--- config.mk ---
export PLATFORM = ihp-sg13g2
export DESIGN_NAME = jtag_dr_regfile_flat
export DESIGN_NICKNAME = d
export VERILOG_FILES = /design/src/rtl/jtag_dr_regfile_pkg.sv /design/src/rtl/jtag_dr_regfile_if.sv /design/src/rtl/jtag_dr_regfile_fifo.sv /design/src/rtl/jtag_dr_regfile.sv /design/src/flat_wrapper.sv
export SDC_FILE = /design/constraint.sdc
export NUM_CORES = 1
export LEC_CHECK = 0
export ABC_AREA = 0
export BUFFER_PORTS_ARGS = -buffer_cell sg13g2_buf_2
export CORE_MARGIN = 20
export CORE_UTILIZATION = 41
export CTS_CLUSTER_SIZE = 4
export DETAILED_ROUTE_END_ITERATION = 10
export HOLD_SLACK_MARGIN = 0.02
export PLACE_DENSITY_LB_ADDON = 0.3
export SYNTH_ARGS = -nofsm -noshare
export SYNTH_HDL_FRONTEND = slang
export SYNTH_SLANG_ARGS = --single-unit
--- constraint.sdc ---
create_clock -name jt_tck -period 3.9 [get_ports jt_tck]
set_input_delay 1.17 -clock jt_tck [delete_from_list [all_inputs] [get_ports jt_tck]]
set_output_delay 1.17 -clock jt_tck [all_outputs]
set_load 0.01 [all_outputs]
--- src/rtl/jtag_dr_regfile_pkg.sv ---
// Shared definitions for the JTAG user-DR register file.
//   Register map addresses, command-register bit positions and helpers
//   that locate the fields inside the data register (DR).
//   No ports: imported by jtag_dr_regfile and jtag_nonce_fifo.
package jtag_comm_pkg;

   localparam int unsigned REG_VERSION  = 0;
   localparam int unsigned REG_NONCE_LO = 1;
   localparam int unsigned REG_NONCE_HI = 2;
   localparam int unsigned REG_STATUS   = 3;
   localparam int unsigned REG_CTRL     = 4;
   localparam int unsigned REG_CMD      = 5;

   localparam int unsigned CMD_CLR_OVF  = 0;
   localparam int unsigned CMD_FLUSH    = 1;

   // DR layout, LSB first: data | addr | wr flag | pad
   function automatic int unsigned dr_width(int unsigned data_w, int unsigned addr_w);
      return data_w + addr_w + 2;
   endfunction

   function automatic int unsigned dr_addr_lsb(int unsigned data_w);
      return data_w;
   endfunction

   function automatic int unsigned dr_wr_bit(int unsigned data_w, int unsigned addr_w);
      return data_w + addr_w;
   endfunction

endpackage

--- src/rtl/jtag_dr_regfile_if.sv ---
// JTAG user-chain signals as seen behind the BSCAN primitive.
//   jt_sel      USER instruction selected
//   jt_capture  Capture-DR
//   jt_shift    Shift-DR
//   jt_update   Update-DR
//   jt_tdi      serial data toward the register file
//   jt_tdo      serial data from the register file
// master: BSCAN side (drives controls, reads tdo); slave: register file.
interface jtag_dr_regfile_if;
   logic jt_sel;
   logic jt_capture;
   logic jt_shift;
   logic jt_update;
   logic jt_tdi;
   logic jt_tdo;

   modport master (
      output jt_sel, jt_capture, jt_shift, jt_update, jt_tdi,
      input  jt_tdo
   );

   modport slave (
      input  jt_sel, jt_capture, jt_shift, jt_update, jt_tdi,
      output jt_tdo
   );
endinterface

--- src/rtl/jtag_dr_regfile_fifo.sv ---
// jtag_nonce_fifo: synchronous first-word-fall-through FIFO for nonces.
//   clk, rst    clock, asynchronous active-high reset
//   push, din   enqueue din; accepted when not full, or when full with a pop
//   pop         dequeue head; ignored when empty
//   flush       empty the FIFO; overrides push and pop
//   head        current head entry (stale when empty)
//   count       entries held, 0..DEPTH
//   full, empty status
module jtag_nonce_fifo
   import jtag_comm_pkg::*;
#(
   parameter int unsigned DEPTH = 8,
   parameter int unsigned WIDTH = 61
) (
   input  logic                     clk,
   input  logic                     rst,
   input  logic                     push,
   input  logic [WIDTH-1:0]         din,
   input  logic                     pop,
   input  logic                     flush,
   output logic [WIDTH-1:0]         head,
   output logic [$clog2(DEPTH):0]   count,
   output logic                     full,
   output logic                     empty
);

   localparam int unsigned PTR_W = $clog2(DEPTH);
   localparam int unsigned CNT_W = PTR_W + 1;

   logic [WIDTH-1:0] mem [DEPTH];
   logic [PTR_W-1:0] wr_ptr;
   logic [PTR_W-1:0] rd_ptr;
   logic             do_push;
   logic             do_pop;

   assign full  = (count == CNT_W'(DEPTH));
   assign empty = (count == '0);
   assign head  = mem[rd_ptr];

   // A pop in the same cycle frees the slot a push into a full FIFO needs.
   assign do_pop  = pop & ~empty & ~flush;
   assign do_push = push & ~flush & (~full | do_pop);

   always_ff @(posedge clk) begin
      if (do_push) mem[wr_ptr] <= din;
   end

   // Power-of-two depth: pointers wrap by natural overflow.
   always_ff @(posedge clk or posedge rst) begin
      if (rst) begin
         wr_ptr <= '0;
         rd_ptr <= '0;
         count  <= '0;
      end else if (flush) begin
         wr_ptr <= '0;
         rd_ptr <= '0;
         count  <= '0;
      end else begin
         if (do_push) wr_ptr <= wr_ptr + 1'b1;
         if (do_pop)  rd_ptr <= rd_ptr + 1'b1;
         count <= count + CNT_W'(do_push) - CNT_W'(do_pop);
      end
   end

endmodule

--- src/rtl/jtag_dr_regfile.sv ---
// jtag_dr_regfile: JTAG user-DR engine giving the host read/write access
// to a small register file, with a nonce FIFO popped by host reads.
//   jt_tck       TCK, sole clock
//   jt_reset     asynchronous active-high reset
//   jtag         user-chain signals (slave modport), tdo = dr[0]
//   nonce_push   enqueue nonce_data this cycle (already in TCK domain)
//   nonce_data   nonce incl. found flag
//   ctrl         writable control register
//   fifo_count   entries held in the nonce FIFO
//   overflow     sticky, set when a push was dropped on a full FIFO
// Writes are accepted only when an odd number of ones was shifted in.
module jtag_dr_regfile
   import jtag_comm_pkg::*;
#(
   parameter int unsigned          DATA_W     = 32,
   parameter int unsigned          ADDR_W     = 4,
   parameter int unsigned          NONCE_W    = 61,
   parameter int unsigned          FIFO_DEPTH = 8,
   parameter logic [DATA_W-1:0]    VERSION    = 32'h01000200,
   parameter logic [DATA_W-1:0]    CTRL_RESET = '0
) (
   input  logic                          jt_tck,
   input  logic                          jt_reset,
   jtag_dr_regfile_if.slave              jtag,
   input  logic                          nonce_push,
   input  logic [NONCE_W-1:0]            nonce_data,
   output logic [DATA_W-1:0]             ctrl,
   output logic [$clog2(FIFO_DEPTH):0]   fifo_count,
   output logic                          overflow
);

   localparam int unsigned DR_W     = dr_width(DATA_W, ADDR_W);
   localparam int unsigned ADDR_LSB = dr_addr_lsb(DATA_W);
   localparam int unsigned WR_BIT   = dr_wr_bit(DATA_W, ADDR_W);

   logic [DR_W-1:0]    dr;
   logic               parity;
   logic [ADDR_W-1:0]  addr_ptr;
   logic [DATA_W-1:0]  rd_data;
   logic [DATA_W-1:0]  nonce_lo_word;
   logic [DATA_W-1:0]  nonce_hi_word;
   logic [DATA_W-1:0]  status_word;

   logic               cap_en;
   logic               sh_en;
   logic               upd_ok;
   logic [ADDR_W-1:0]  dr_addr;
   logic [DATA_W-1:0]  dr_data;
   logic               dr_wr;
   logic               wr_ctrl;
   logic               wr_cmd;
   logic               clr_ovf;

   logic [NONCE_W-1:0] fifo_head;
   logic               fifo_full;
   logic               fifo_empty;
   logic               fifo_pop;
   logic               fifo_flush;
   logic               push_drop;

   assign cap_en  = jtag.jt_sel & jtag.jt_capture;
   assign sh_en   = jtag.jt_sel & ~jtag.jt_capture & jtag.jt_shift;
   // parity starts at 1 on capture, so 0 here means an odd count of ones
   assign upd_ok  = jtag.jt_sel & ~jtag.jt_capture & ~jtag.jt_shift
                  & jtag.jt_update & ~parity;

   assign dr_data = dr[DATA_W-1:0];
   assign dr_addr = dr[ADDR_LSB +: ADDR_W];
   assign dr_wr   = dr[WR_BIT];

   assign wr_ctrl    = upd_ok & dr_wr & (dr_addr == ADDR_W'(REG_CTRL));
   assign wr_cmd     = upd_ok & dr_wr & (dr_addr == ADDR_W'(REG_CMD));
   assign clr_ovf    = wr_cmd & dr_data[CMD_CLR_OVF];
   assign fifo_flush = wr_cmd & dr_data[CMD_FLUSH];

   // Reading the high half retires the nonce; the host reads low first.
   assign fifo_pop  = cap_en & (addr_ptr == ADDR_W'(REG_NONCE_HI)) & ~fifo_empty;
   assign push_drop = nonce_push & fifo_full & ~fifo_pop & ~fifo_flush;

   assign jtag.jt_tdo = dr[0];

   jtag_nonce_fifo #(
      .DEPTH (FIFO_DEPTH),
      .WIDTH (NONCE_W)
   ) u_fifo (
      .clk   (jt_tck),
      .rst   (jt_reset),
      .push  (nonce_push),
      .din   (nonce_data),
      .pop   (fifo_pop),
      .flush (fifo_flush),
      .head  (fifo_head),
      .count (fifo_count),
      .full  (fifo_full),
      .empty (fifo_empty)
   );

   // Valid/overflow flags sit in the MSB; the field in between is zero pad.
   always_comb begin
      nonce_lo_word = '0;
      nonce_hi_word = '0;
      if (!fifo_empty) begin
         nonce_lo_word = DATA_W'(fifo_head);
         nonce_hi_word = DATA_W'(fifo_head >> DATA_W);
         nonce_hi_word[DATA_W-1] = 1'b1;
      end
      status_word = DATA_W'(fifo_count);
      status_word[DATA_W-1] = overflow;
   end

   always_comb begin
      rd_data = '1;
      case (addr_ptr)
         ADDR_W'(REG_VERSION):  rd_data = VERSION;
         ADDR_W'(REG_NONCE_LO): rd_data = nonce_lo_word;
         ADDR_W'(REG_NONCE_HI): rd_data = nonce_hi_word;
         ADDR_W'(REG_STATUS):   rd_data = status_word;
         ADDR_W'(REG_CTRL):     rd_data = ctrl;
         default:               rd_data = '1;
      endcase
   end

   // addr_ptr is one-shot: every capture re-arms it to the all-ones address.
   always_ff @(posedge jt_tck or posedge jt_reset) begin
      if (jt_reset) begin
         dr       <= '0;
         parity   <= 1'b1;
         addr_ptr <= '1;
      end else if (cap_en) begin
         dr       <= DR_W'(rd_data);
         parity   <= 1'b1;
         addr_ptr <= '1;
      end else if (sh_en) begin
         dr       <= {jtag.jt_tdi, dr[DR_W-1:1]};
         parity   <= parity ^ jtag.jt_tdi;
      end else if (upd_ok) begin
         addr_ptr <= dr_addr;
      end
   end

   always_ff @(posedge jt_tck or posedge jt_reset) begin
      if (jt_reset)     ctrl <= CTRL_RESET;
      else if (wr_ctrl) ctrl <= dr_data;
   end

   // A dropped push in the same cycle as a clear leaves overflow set.
   always_ff @(posedge jt_tck or posedge jt_reset) begin
      if (jt_reset)       overflow <= 1'b0;
      else if (push_drop) overflow <= 1'b1;
      else if (clr_ovf)   overflow <= 1'b0;
   end

endmodule

--- src/flat_wrapper.sv ---
// flat-port wrapper written by rule: the top's interface ports become plain ports
module jtag_dr_regfile_flat import jtag_comm_pkg::*;
#(
   parameter int unsigned          DATA_W     = 32,
   parameter int unsigned          ADDR_W     = 4,
   parameter int unsigned          NONCE_W    = 61,
   parameter int unsigned          FIFO_DEPTH = 8,
   parameter logic [DATA_W-1:0]    VERSION    = 32'h01000200,
   parameter logic [DATA_W-1:0]    CTRL_RESET = '0
)
  (jt_tck, jt_reset, nonce_push, nonce_data, ctrl, fifo_count, overflow, jtag_jt_sel, jtag_jt_capture, jtag_jt_shift, jtag_jt_update, jtag_jt_tdi, jtag_jt_tdo);
  jtag_dr_regfile_if jtag_i ();
  input  logic jt_tck;
  input  logic jt_reset;
  input  logic nonce_push;
  input  logic [NONCE_W-1:0] nonce_data;
  output logic [DATA_W-1:0] ctrl;
  output logic [$clog2(FIFO_DEPTH):0] fifo_count;
  output logic overflow;
  input wire logic [$bits(jtag_i.jt_sel)-1:0] jtag_jt_sel;
  input wire logic [$bits(jtag_i.jt_capture)-1:0] jtag_jt_capture;
  input wire logic [$bits(jtag_i.jt_shift)-1:0] jtag_jt_shift;
  input wire logic [$bits(jtag_i.jt_update)-1:0] jtag_jt_update;
  input wire logic [$bits(jtag_i.jt_tdi)-1:0] jtag_jt_tdi;
  output wire logic [$bits(jtag_i.jt_tdo)-1:0] jtag_jt_tdo;
  assign jtag_i.jt_sel = jtag_jt_sel;
  assign jtag_i.jt_capture = jtag_jt_capture;
  assign jtag_i.jt_shift = jtag_jt_shift;
  assign jtag_i.jt_update = jtag_jt_update;
  assign jtag_i.jt_tdi = jtag_jt_tdi;
  assign jtag_jt_tdo = jtag_i.jt_tdo;
  jtag_dr_regfile #(.DATA_W(DATA_W), .ADDR_W(ADDR_W), .NONCE_W(NONCE_W), .FIFO_DEPTH(FIFO_DEPTH), .VERSION(VERSION), .CTRL_RESET(CTRL_RESET)) u_core (.jt_tck(jt_tck), .jt_reset(jt_reset), .jtag(jtag_i), .nonce_push(nonce_push), .nonce_data(nonce_data), .ctrl(ctrl), .fifo_count(fifo_count), .overflow(overflow));
endmodule
==> impl_metrics.yaml, run 1 <==
sta:
  finalHoldViolCount: 0
  tightest_slew_ps: 722.8
  slew_violations: 0
  finalClockSkew_ps: 9.666
  finalCritPeriodShare_pct: 76.58
  rsz0062_at_grt: "no"
  setup_tns_ps: 0
  slew_headroom_pct: 71.17
  setup-violations-final: 0
  fin_crit_ps: 2987
  drv_fanout: 1
  max_freq_mhz: 334.8
route:
  vias_per_cell: 6.141
  wl_metal3_um: 45590
  avgRoutedWirePerCell_um: 35.90
  drt-total-wl_um: 95820
  metal2_length_um: 48680
  highest_layer: "Metal5"
  metal4_length_um: 1486
  drt_first_pass_iters: 4
  vias: 16390
  drt_iter0_drc: 768
  drcViolationCount: 0
  ant_nets: 0
cells_and_area:
  fill_cells: 6121
  layout_commonest_cell: "dfrbpq_1"
  diodes: 0
  final_layout_size_suffix_gt1_share_pct: 12.55
  final_util_pct: 51.62
  final_cell_mix: "574 x dfrbpq_1, 570 x mux2_1, 488 x tiehi"
  nets: 2723
  syn2layout_area_growth_pct: 23.90
logic_synthesis:
  yosysTopAreaCell: "dfrbpq_1"
  synth_area_leaders: "dfrbpq_1 56%, mux2_1 21%, mux4_1 7.9%, buf_16 3.3%, buf_1 1.8%"
  ys_types: 33
  synth_seq_area_share_pct: 56.23
  syn_area_um2: 50010
  ys_ff_latch: 574
  yosys_warnings: 1
  syn_avg_cell_area_um2: 26.45
  yosys.area.top_type_share_pct: 56.23
  synth_cells: 1891
cts:
  clock_latency_ps: 400
  cts_tree: "built"
  cts_setup_buffers: 0
  clk_pin_slew_ps: 20
  cts-resized-gates: 0
  cts-root-buf: "buf_16"
  holdBufCountCts: 0
  cts_buffer_depth: 4
  cts_made_buffers: 193
  htreeDepth: 5
  clock_sink_count: 574
grt:
  gr-total-overflow: 0
  grt_max_degree: 17
  grt_pass1_wl_um: 143600
  antenna_found_initial: 0
  grt_pass1_vias: 18330
  track_usage_pct: 8.176
pwr:
  ir_drop_mv: 4.384
  powerDensity_nw_per_um2: 424.0
  leakagePower_nw: 4197
worst_setup_path:
  path_buf_inv: 5
  path_max_fanout: 8
  r2r_cells: 9
  cp_common_cell: "buf_1"
  critPathTopFamily: "buffers and inverters"
  required_ps: 4170
  end_kind: "register"
  path_cells: "buf_2 > nand3_1 > or2_1 > a221oi_1 > buf_1 > nand4_1 > buf_1 > buf_2 > buf_1 > mux2_1"
  cp-startpoint: "jtag_jt_sel"
  slowest_delay_ps: 250
  critical_path_cell_count: 10
  cp_slowest_cell: "nand3_1"
  rr_startpoint: "u_core.addr_ptr[0]"
  worstSetupPathType: "in2reg"
  cp_data_arrival_time_ps: 3260
  critPathLaunchType: "primary input"
die:
  core-area_um2: 120000
  tap-cell-count: 0
  rows: 91
  die_height_um: 389.3
  die_w_um: 389.3
  start_util_pct: 41.66
  dieArea_um2: 151500
  io_pins: 107
run_status:
  violations: "fanout limit"
  status: "finished with violations"
place:
  port_buffers: 106
  dp_hpwl_um: 70770
  place.gp.congestion: 0.4954
run:
  maxCapViolations: 0
min_path:
  min_from: "u_core.dr[37]"
  min_path_type: "reg2reg"
  min_delay_path_depth: 2
worst register-to-register path, stage delays in order (launching register included):
cell      delay [ps]
dfrbpq_1         260
nand3_1          270
or2_1            200
a221oi_1         250
buf_1            230
nand4_1          200
buf_1            200
buf_2            210
buf_1            230
mux2_1           190
metrics by stage:
step           power [mW]  cell area, um2  setup WS (ps)  cells  hold WS, ps
2_1_floorplan       15.25           53540           1034   2378        262.5
3_3_place_gp        15.79           52480          604.5   2459        271.5
3_5_place_dp        15.94           52480          535.7   2459        288.4
4_1_cts             26.38           61960          977.2   2669        293.8
5_1_grt             27.13           61960          784.5   2669        305.2
6_report            26.27           61960          913.4   2669        292.6
synthesized netlist by cell type:
cell and number:
o21ai_1 43, nand3_1 31, buf_16 36, or2_1 11, tiehi 1, or4_1 1
or3_1 5, buf_1 123, and4_1 1, nor2_1 27, nand3b_1 3, nor3_1 33
a21oi_1 17, nand2_1 54, mux2_1 570, nand4_1 6, nor2b_1 9, a221oi_1 54
xor2_1 1, dfrbpq_1 574, mux4_1 104, buf_4 16, a22oi_1 3, nor4_2 2
a21o_1 20, nand2b_1 35, inv_1 35, xnor2_1 7, nor4_1 12, buf_2 20
buf_8 23, and2_1 11, and3_1 3
layout make-up:
class	instances	area [um2]	area share (%)
Sequential cell	574	28120	45.38
Inverter	35	190.5	0.3075
Tie cell	488	3542	5.716
Clock buffer	209	9480	15.30
Timing Repair Buffer	299	2413	3.894
Multi-Input combinational cell	1063	18210	29.39
Clock inverter	1	7.258	0.01171
power by group:
group          internal, mW  switching (mW)  total (mW)
combinational          2.27            1.22        3.49
sequential             11.5           0.937        12.4
clock                  7.76            2.61        10.4
total                  21.5            4.77        26.3
routing by layer:
metal | track usage [%] | vias up
Metal4 | 0.1264 | 2
Metal2 | 18.79 | 7675
Metal5 | 0.01777 | -
Metal1 | - | 8513
Metal3 | 14.18 | 199
state kept, by name (all words and copies together), names as in the netlist:
signal,count
u_core.u_fifo.count,4
u_core.addr_ptr,4
u_core.ctrl,32
u_core.parity,1
u_core.u_fifo.mem,488
u_core.dr,38
u_core.u_fifo.wr_ptr,3
u_core.u_fifo.rd_ptr,3
u_core.overflow,1
worst paths after layout:
check / to / slack (ps)
setup / recovery: u_core.u_fifo.mem[0][54] / 910
hold / removal: u_core.dr[37] / 290
setup reg to reg: u_core.u_fifo.mem[0][54] / 1520
hold reg to reg: u_core.dr[37] / 290
max in group asynchronous: u_core.ctrl[31] / 1930
min in group asynchronous: u_core.ctrl[27] / 1120
kinds of logic after synthesis:
group	Yosys count	synth area share (%)
compound gates	137	3.229
mux	674	28.60
flops	574	56.23
other cells	1	0.01451
buf+inv	253	7.343
xor+xnor	8	0.2322
simple gates	244	4.350
(Power assumes the default switching activity.)
==> run 2: changes to the inputs <==
Clock period 3.9 ns to 2.5 ns, I/O delays scaled along.
==> run 2 against run 1 <==
Final area is 0.79% higher. Clock power is 56% higher. Largest cell class unchanged. Sequential cell count stayed put. Sequential share of layout area is 0.36 points lower. Via count is 1.2% higher. First-iteration DRC count is 6.9% lower. Sequential power is 56% higher. The run still ends with fanout limit unresolved.
==> impl_metrics.yaml, run 2 (synthesized netlist as in run 1, its figures left out) <==
die:
  io_pins: 107
  dieArea_um2: 151500
  start_util_pct: 41.66
  die_w_um: 389.3
  core-area_um2: 120000
  die_height_um: 389.3
  rows: 91
  tap-cell-count: 0
cells_and_area:
  diodes: 0
  final_cell_mix: "574 x dfrbpq_1, 570 x mux2_1, 488 x tiehi"
  top_regs: "u_core.u_fifo.mem x488, u_core.dr x38, u_core.ctrl x32"
  final_util_pct: 52.03
  layout_commonest_cell: "dfrbpq_1"
  final_layout_size_suffix_gt1_share_pct: 14.81
  nets: 2749
  syn2layout_area_growth_pct: 24.88
  largest_register: "u_core.u_fifo.mem"
  largest_reg_flops: 488
route:
  drt-total-wl_um: 97580
  metal2_length_um: 50110
  vias: 16580
  avgRoutedWirePerCell_um: 36.21
  ant_nets: 0
  vias_per_cell: 6.154
  wl_metal3_um: 45700
  drt_iter0_drc: 715
  drt_first_pass_iters: 5
  metal4_length_um: 1766
  drcViolationCount: 0
grt:
  grt_pass1_wl_um: 145600
  grt_pass1_vias: 18150
  antenna_found_initial: 0
  grt_max_degree: 17
  gr-total-overflow: 0
  track_usage_pct: 8.340
cts:
  clk_pin_slew_ps: 20
  cts-root-buf: "buf_16"
  clock_sink_count: 574
  holdBufCountCts: 0
  cts_setup_buffers: 0
  clock_latency_ps: 410
  cts_tree: "built"
  htreeDepth: 5
  cts_buffer_depth: 4
  cts_made_buffers: 193
  cts-resized-gates: 0
place:
  place.gp.congestion: 0.4995
  dp_hpwl_um: 71520
  port_buffers: 106
sta:
  holdWs_ps: 289.7
  rsz0062_at_grt: "no"
  max_freq_mhz: 456.1
  finalHoldViolCount: 0
  fin_crit_ps: 2192
  slew_headroom_pct: 72.50
  finalClockSkew_ps: 15.35
  tightest_slew_ps: 689.5
  finalCritPeriodShare_pct: 87.70
  slew_violations: 0
  drv_fanout: 1
  setup-violations-final: 0
run_status:
  status: "finished with violations"
  violations: "fanout limit"
pwr:
  powerDensity_nw_per_um2: 657.9
  ir_drop_mv: 11.43
  leakagePower_nw: 4176
min_path:
  min_path_type: "reg2reg"
run:
  maxCapViolations: 0
worst_setup_path:
  end_kind: "register"
  cp_data_arrival_time_ps: 2470
  worstSetupPathType: "reg2reg"
  required_ps: 2770
  critPathLaunchType: "register"
  path_max_fanout: 8
## run 2: report_power, final
group / internal [mW] / total (mW) / switching (mW)
Sequential: 17.9 / 19.3 / 1.44
Clock: 12.1 / 16.2 / 4.11
Combinational: 3.61 / 5.53 / 1.92
## run 2: through the flow
stage          setup TNS [ps]  cell area (um2)  total power, mW  instances  worst slack (ps)
2_1_floorplan               0            53540            23.80       2378             54.08
3_3_place_gp           -156.0            52970            24.68       2485            -17.02
3_5_place_dp           -17.51            52970            24.93       2485            -5.318
4_1_cts                     0            62450            41.24       2695             383.4
5_1_grt                     0            62450            42.39       2695             223.4
6_report                    0            62450            41.09       2695             307.6
## run 2: per-layer routing
layer   share of wire [%]  track usage, %
Metal4                1.8         0.05496
Metal3                 47           14.22
Metal2                 51           19.57
Metal5                  0               0
## run 2: cell type report
type                            instances  area, um2
Fill cell                            6116      57580
Inverter                               35      190.5
Timing Repair Buffer                  325       2903
Clock buffer                          209       9480
Clock inverter                          1      7.258
Tie cell                              488       3542
Sequential cell                       574      28120
Multi-Input combinational cell       1063      18210
## run 2: worst paths after layout
path	from	end	slack [ps]	cells after the start
max	u_core.addr_ptr[2]	u_core.u_fifo.mem[1][15]	310	9
min	u_core.dr[37]	u_core.dr[37]	290	2
max reg2reg	u_core.addr_ptr[2]	u_core.u_fifo.mem[1][15]	310	9
min reg2reg	u_core.dr[37]	u_core.dr[37]	290	2
max in group asynchronous	jt_reset	u_core.ctrl[10]	1170	5
min in group asynchronous	jt_reset	u_core.ctrl[21]	890	3
## run 2: worst max-delay path, stage by stage, from the launching register on
cell      delay (ps)
dfrbpq_1         230
nand3b_1         290
or2_1            210
a221oi_1         210
buf_1            200
nand4_1          300
buf_4            170
buf_4            120
buf_2            160
mux2_1           150
==> run 3: changes to the inputs <==
Clock period 2.5 ns to 2.65 ns, I/O delays scaled along.
==> run 3 against run 2 <==
The flow still finishes with violations (fanout limit). Global-route usage decreased by 0.20 points. Register-to-register slack better by 180 ps. Hold slack better by 13 ps. Core utilization is 0.15 points lower. Power is 5.9% lower. Clock power down 6%. Critical path depth unchanged. Sequential power down 6%. Combinational power fell by 6.7%. Cell count shrank 0.11%. Sequential cell count unchanged. First-iteration DRC count shrank 1.3%.
==> impl_metrics.yaml, run 3 (synthesized netlist as in run 1, its figures left out) <==
route:
  vias_per_cell: 6.095
  avgRoutedWirePerCell_um: 35.51
  ant_nets: 0
  metal2_length_um: 49500
  wl_metal3_um: 44660
  vias: 16410
  drcViolationCount: 0
  highest_layer: "Metal5"
  drt_iter0_drc: 706
  metal4_length_um: 1418
  drt_first_pass_iters: 4
  drt-total-wl_um: 95580
place:
  dp.cells: 2482
  port_buffers: 106
  dpl_worst_slack_ps: 84.45
  place.gp.congestion: 0.4975
  dp_hpwl_um: 71220
  placed_area_um2: 52780
cells_and_area:
  top_regs: "u_core.u_fifo.mem x488, u_core.dr x38, u_core.ctrl x32"
  final_cell_mix: "574 x dfrbpq_1, 570 x mux2_1, 488 x tiehi"
  fin_cells: 2692
  nets: 2746
  diodes: 0
  largest_reg_flops: 488
  final_layout_size_suffix_gt1_share_pct: 13.74
  final_util_pct: 51.88
  fin_area_um2: 62270
  largest_register: "u_core.u_fifo.mem"
  syn2layout_area_growth_pct: 24.51
  layout_commonest_cell: "dfrbpq_1"
run:
  maxCapViolations: 0
cts:
  cts_made_buffers: 193
  holdBufCountCts: 0
  cts_buffer_depth: 4
  cts-resized-gates: 0
  cts_tree: "built"
  cts_setup_buffers: 0
  clk_pin_slew_ps: 20
  clock_sink_count: 574
  htreeDepth: 5
  clock_latency_ps: 400
  cts-root-buf: "buf_16"
sta:
  setup_tns_ps: 0
  setup-violations-final: 0
  holdWs_ps: 302.2
  drv_fanout: 1
  finalHoldViolCount: 0
  rsz0062_at_grt: "no"
  max_freq_mhz: 442.3
  tightest_slew_ps: 521.9
  finalCritPeriodShare_pct: 85.33
  fin_crit_ps: 2261
  finalClockSkew_ps: 11.78
  fin_ws_ps: 388.9
  slew_violations: 0
  slew_headroom_pct: 79.18
min_path:
  min_path_type: "reg2reg"
  min_from: "u_core.dr[36]"
grt:
  antenna_found_initial: 0
  gr-total-overflow: 0
  grt_pass1_wl_um: 143000
  grt_max_degree: 17
  grt_pass1_vias: 18360
  track_usage_pct: 8.144
worst_setup_path:
  cp-startpoint: "jtag_jt_sel"
  cp_data_arrival_time_ps: 2540
  required_ps: 2930
  end_kind: "register"
  cp_slowest_cell: "nand3_1"
  path_max_fanout: 8
  worstSetupPathType: "in2reg"
  critPathTopFamily: "buffers and inverters"
  rr_startpoint: "u_core.addr_ptr[3]"
  path_buf_inv: 4
  critPathLaunchType: "primary input"
  path_cells: "buf_2 > nand3_1 > or2_1 > a221oi_1 > buf_1 > nand3_1 > buf_2 > buf_1 > mux2_1"
  slowest_delay_ps: 270
die:
  die_height_um: 389.3
  dieArea_um2: 151500
  core-area_um2: 120000
  io_pins: 107
  start_util_pct: 41.66
  tap-cell-count: 0
  rows: 91
  die_w_um: 389.3
pwr:
  powerDensity_nw_per_um2: 620.7
  finalPower_mw: 38.65
  ir_drop_mv: 7.108
  leakagePower_nw: 4180
run_status:
  status: "finished with violations"
  violations: "fanout limit"
==> run 3: power by group <==
group | switching [mW] | total (mW) | internal [mW]
sequential | 1.34 | 18.2 | 16.9
clock | 3.84 | 15.3 | 11.4
combinational | 1.79 | 5.16 | 3.37
==> run 3: cell type report <==
class / instances / area (um2)
Clock buffer: 209 / 9480
Clock inverter: 1 / 7.258
Fill cell: 6102 / 57770
Inverter: 35 / 190.5
Multi-Input combinational cell: 1063 / 18210
Sequential cell: 574 / 28120
Tie cell: 488 / 3542
Timing Repair Buffer: 322 / 2720
==> run 3: tightest hold or removal path, cell delays in order (launching register included) <==
cell and delay, ps:
dfrbpq_1 180, nand2_1 40, o21ai_1 40
==> run 3: layer usage <==
metal	track usage, %	vias to the layer above
Metal1	-	8584
Metal2	18.95	7600
Metal3	13.92	222
Metal4	0.1676	2
Metal5	0	-
==> run 3: worst paths after layout <==
kind	endpoint	slack (ps)	cells after the start
min	u_core.dr[36]	300	2
max reg2reg	u_core.u_fifo.mem[3][14]	490	9
min reg2reg	u_core.dr[36]	300	2
max	u_core.u_fifo.mem[3][14]	390	9
max in group asynchronous	u_core.dr[2]	1330	4
min in group asynchronous	u_core.ctrl[26]	760	2
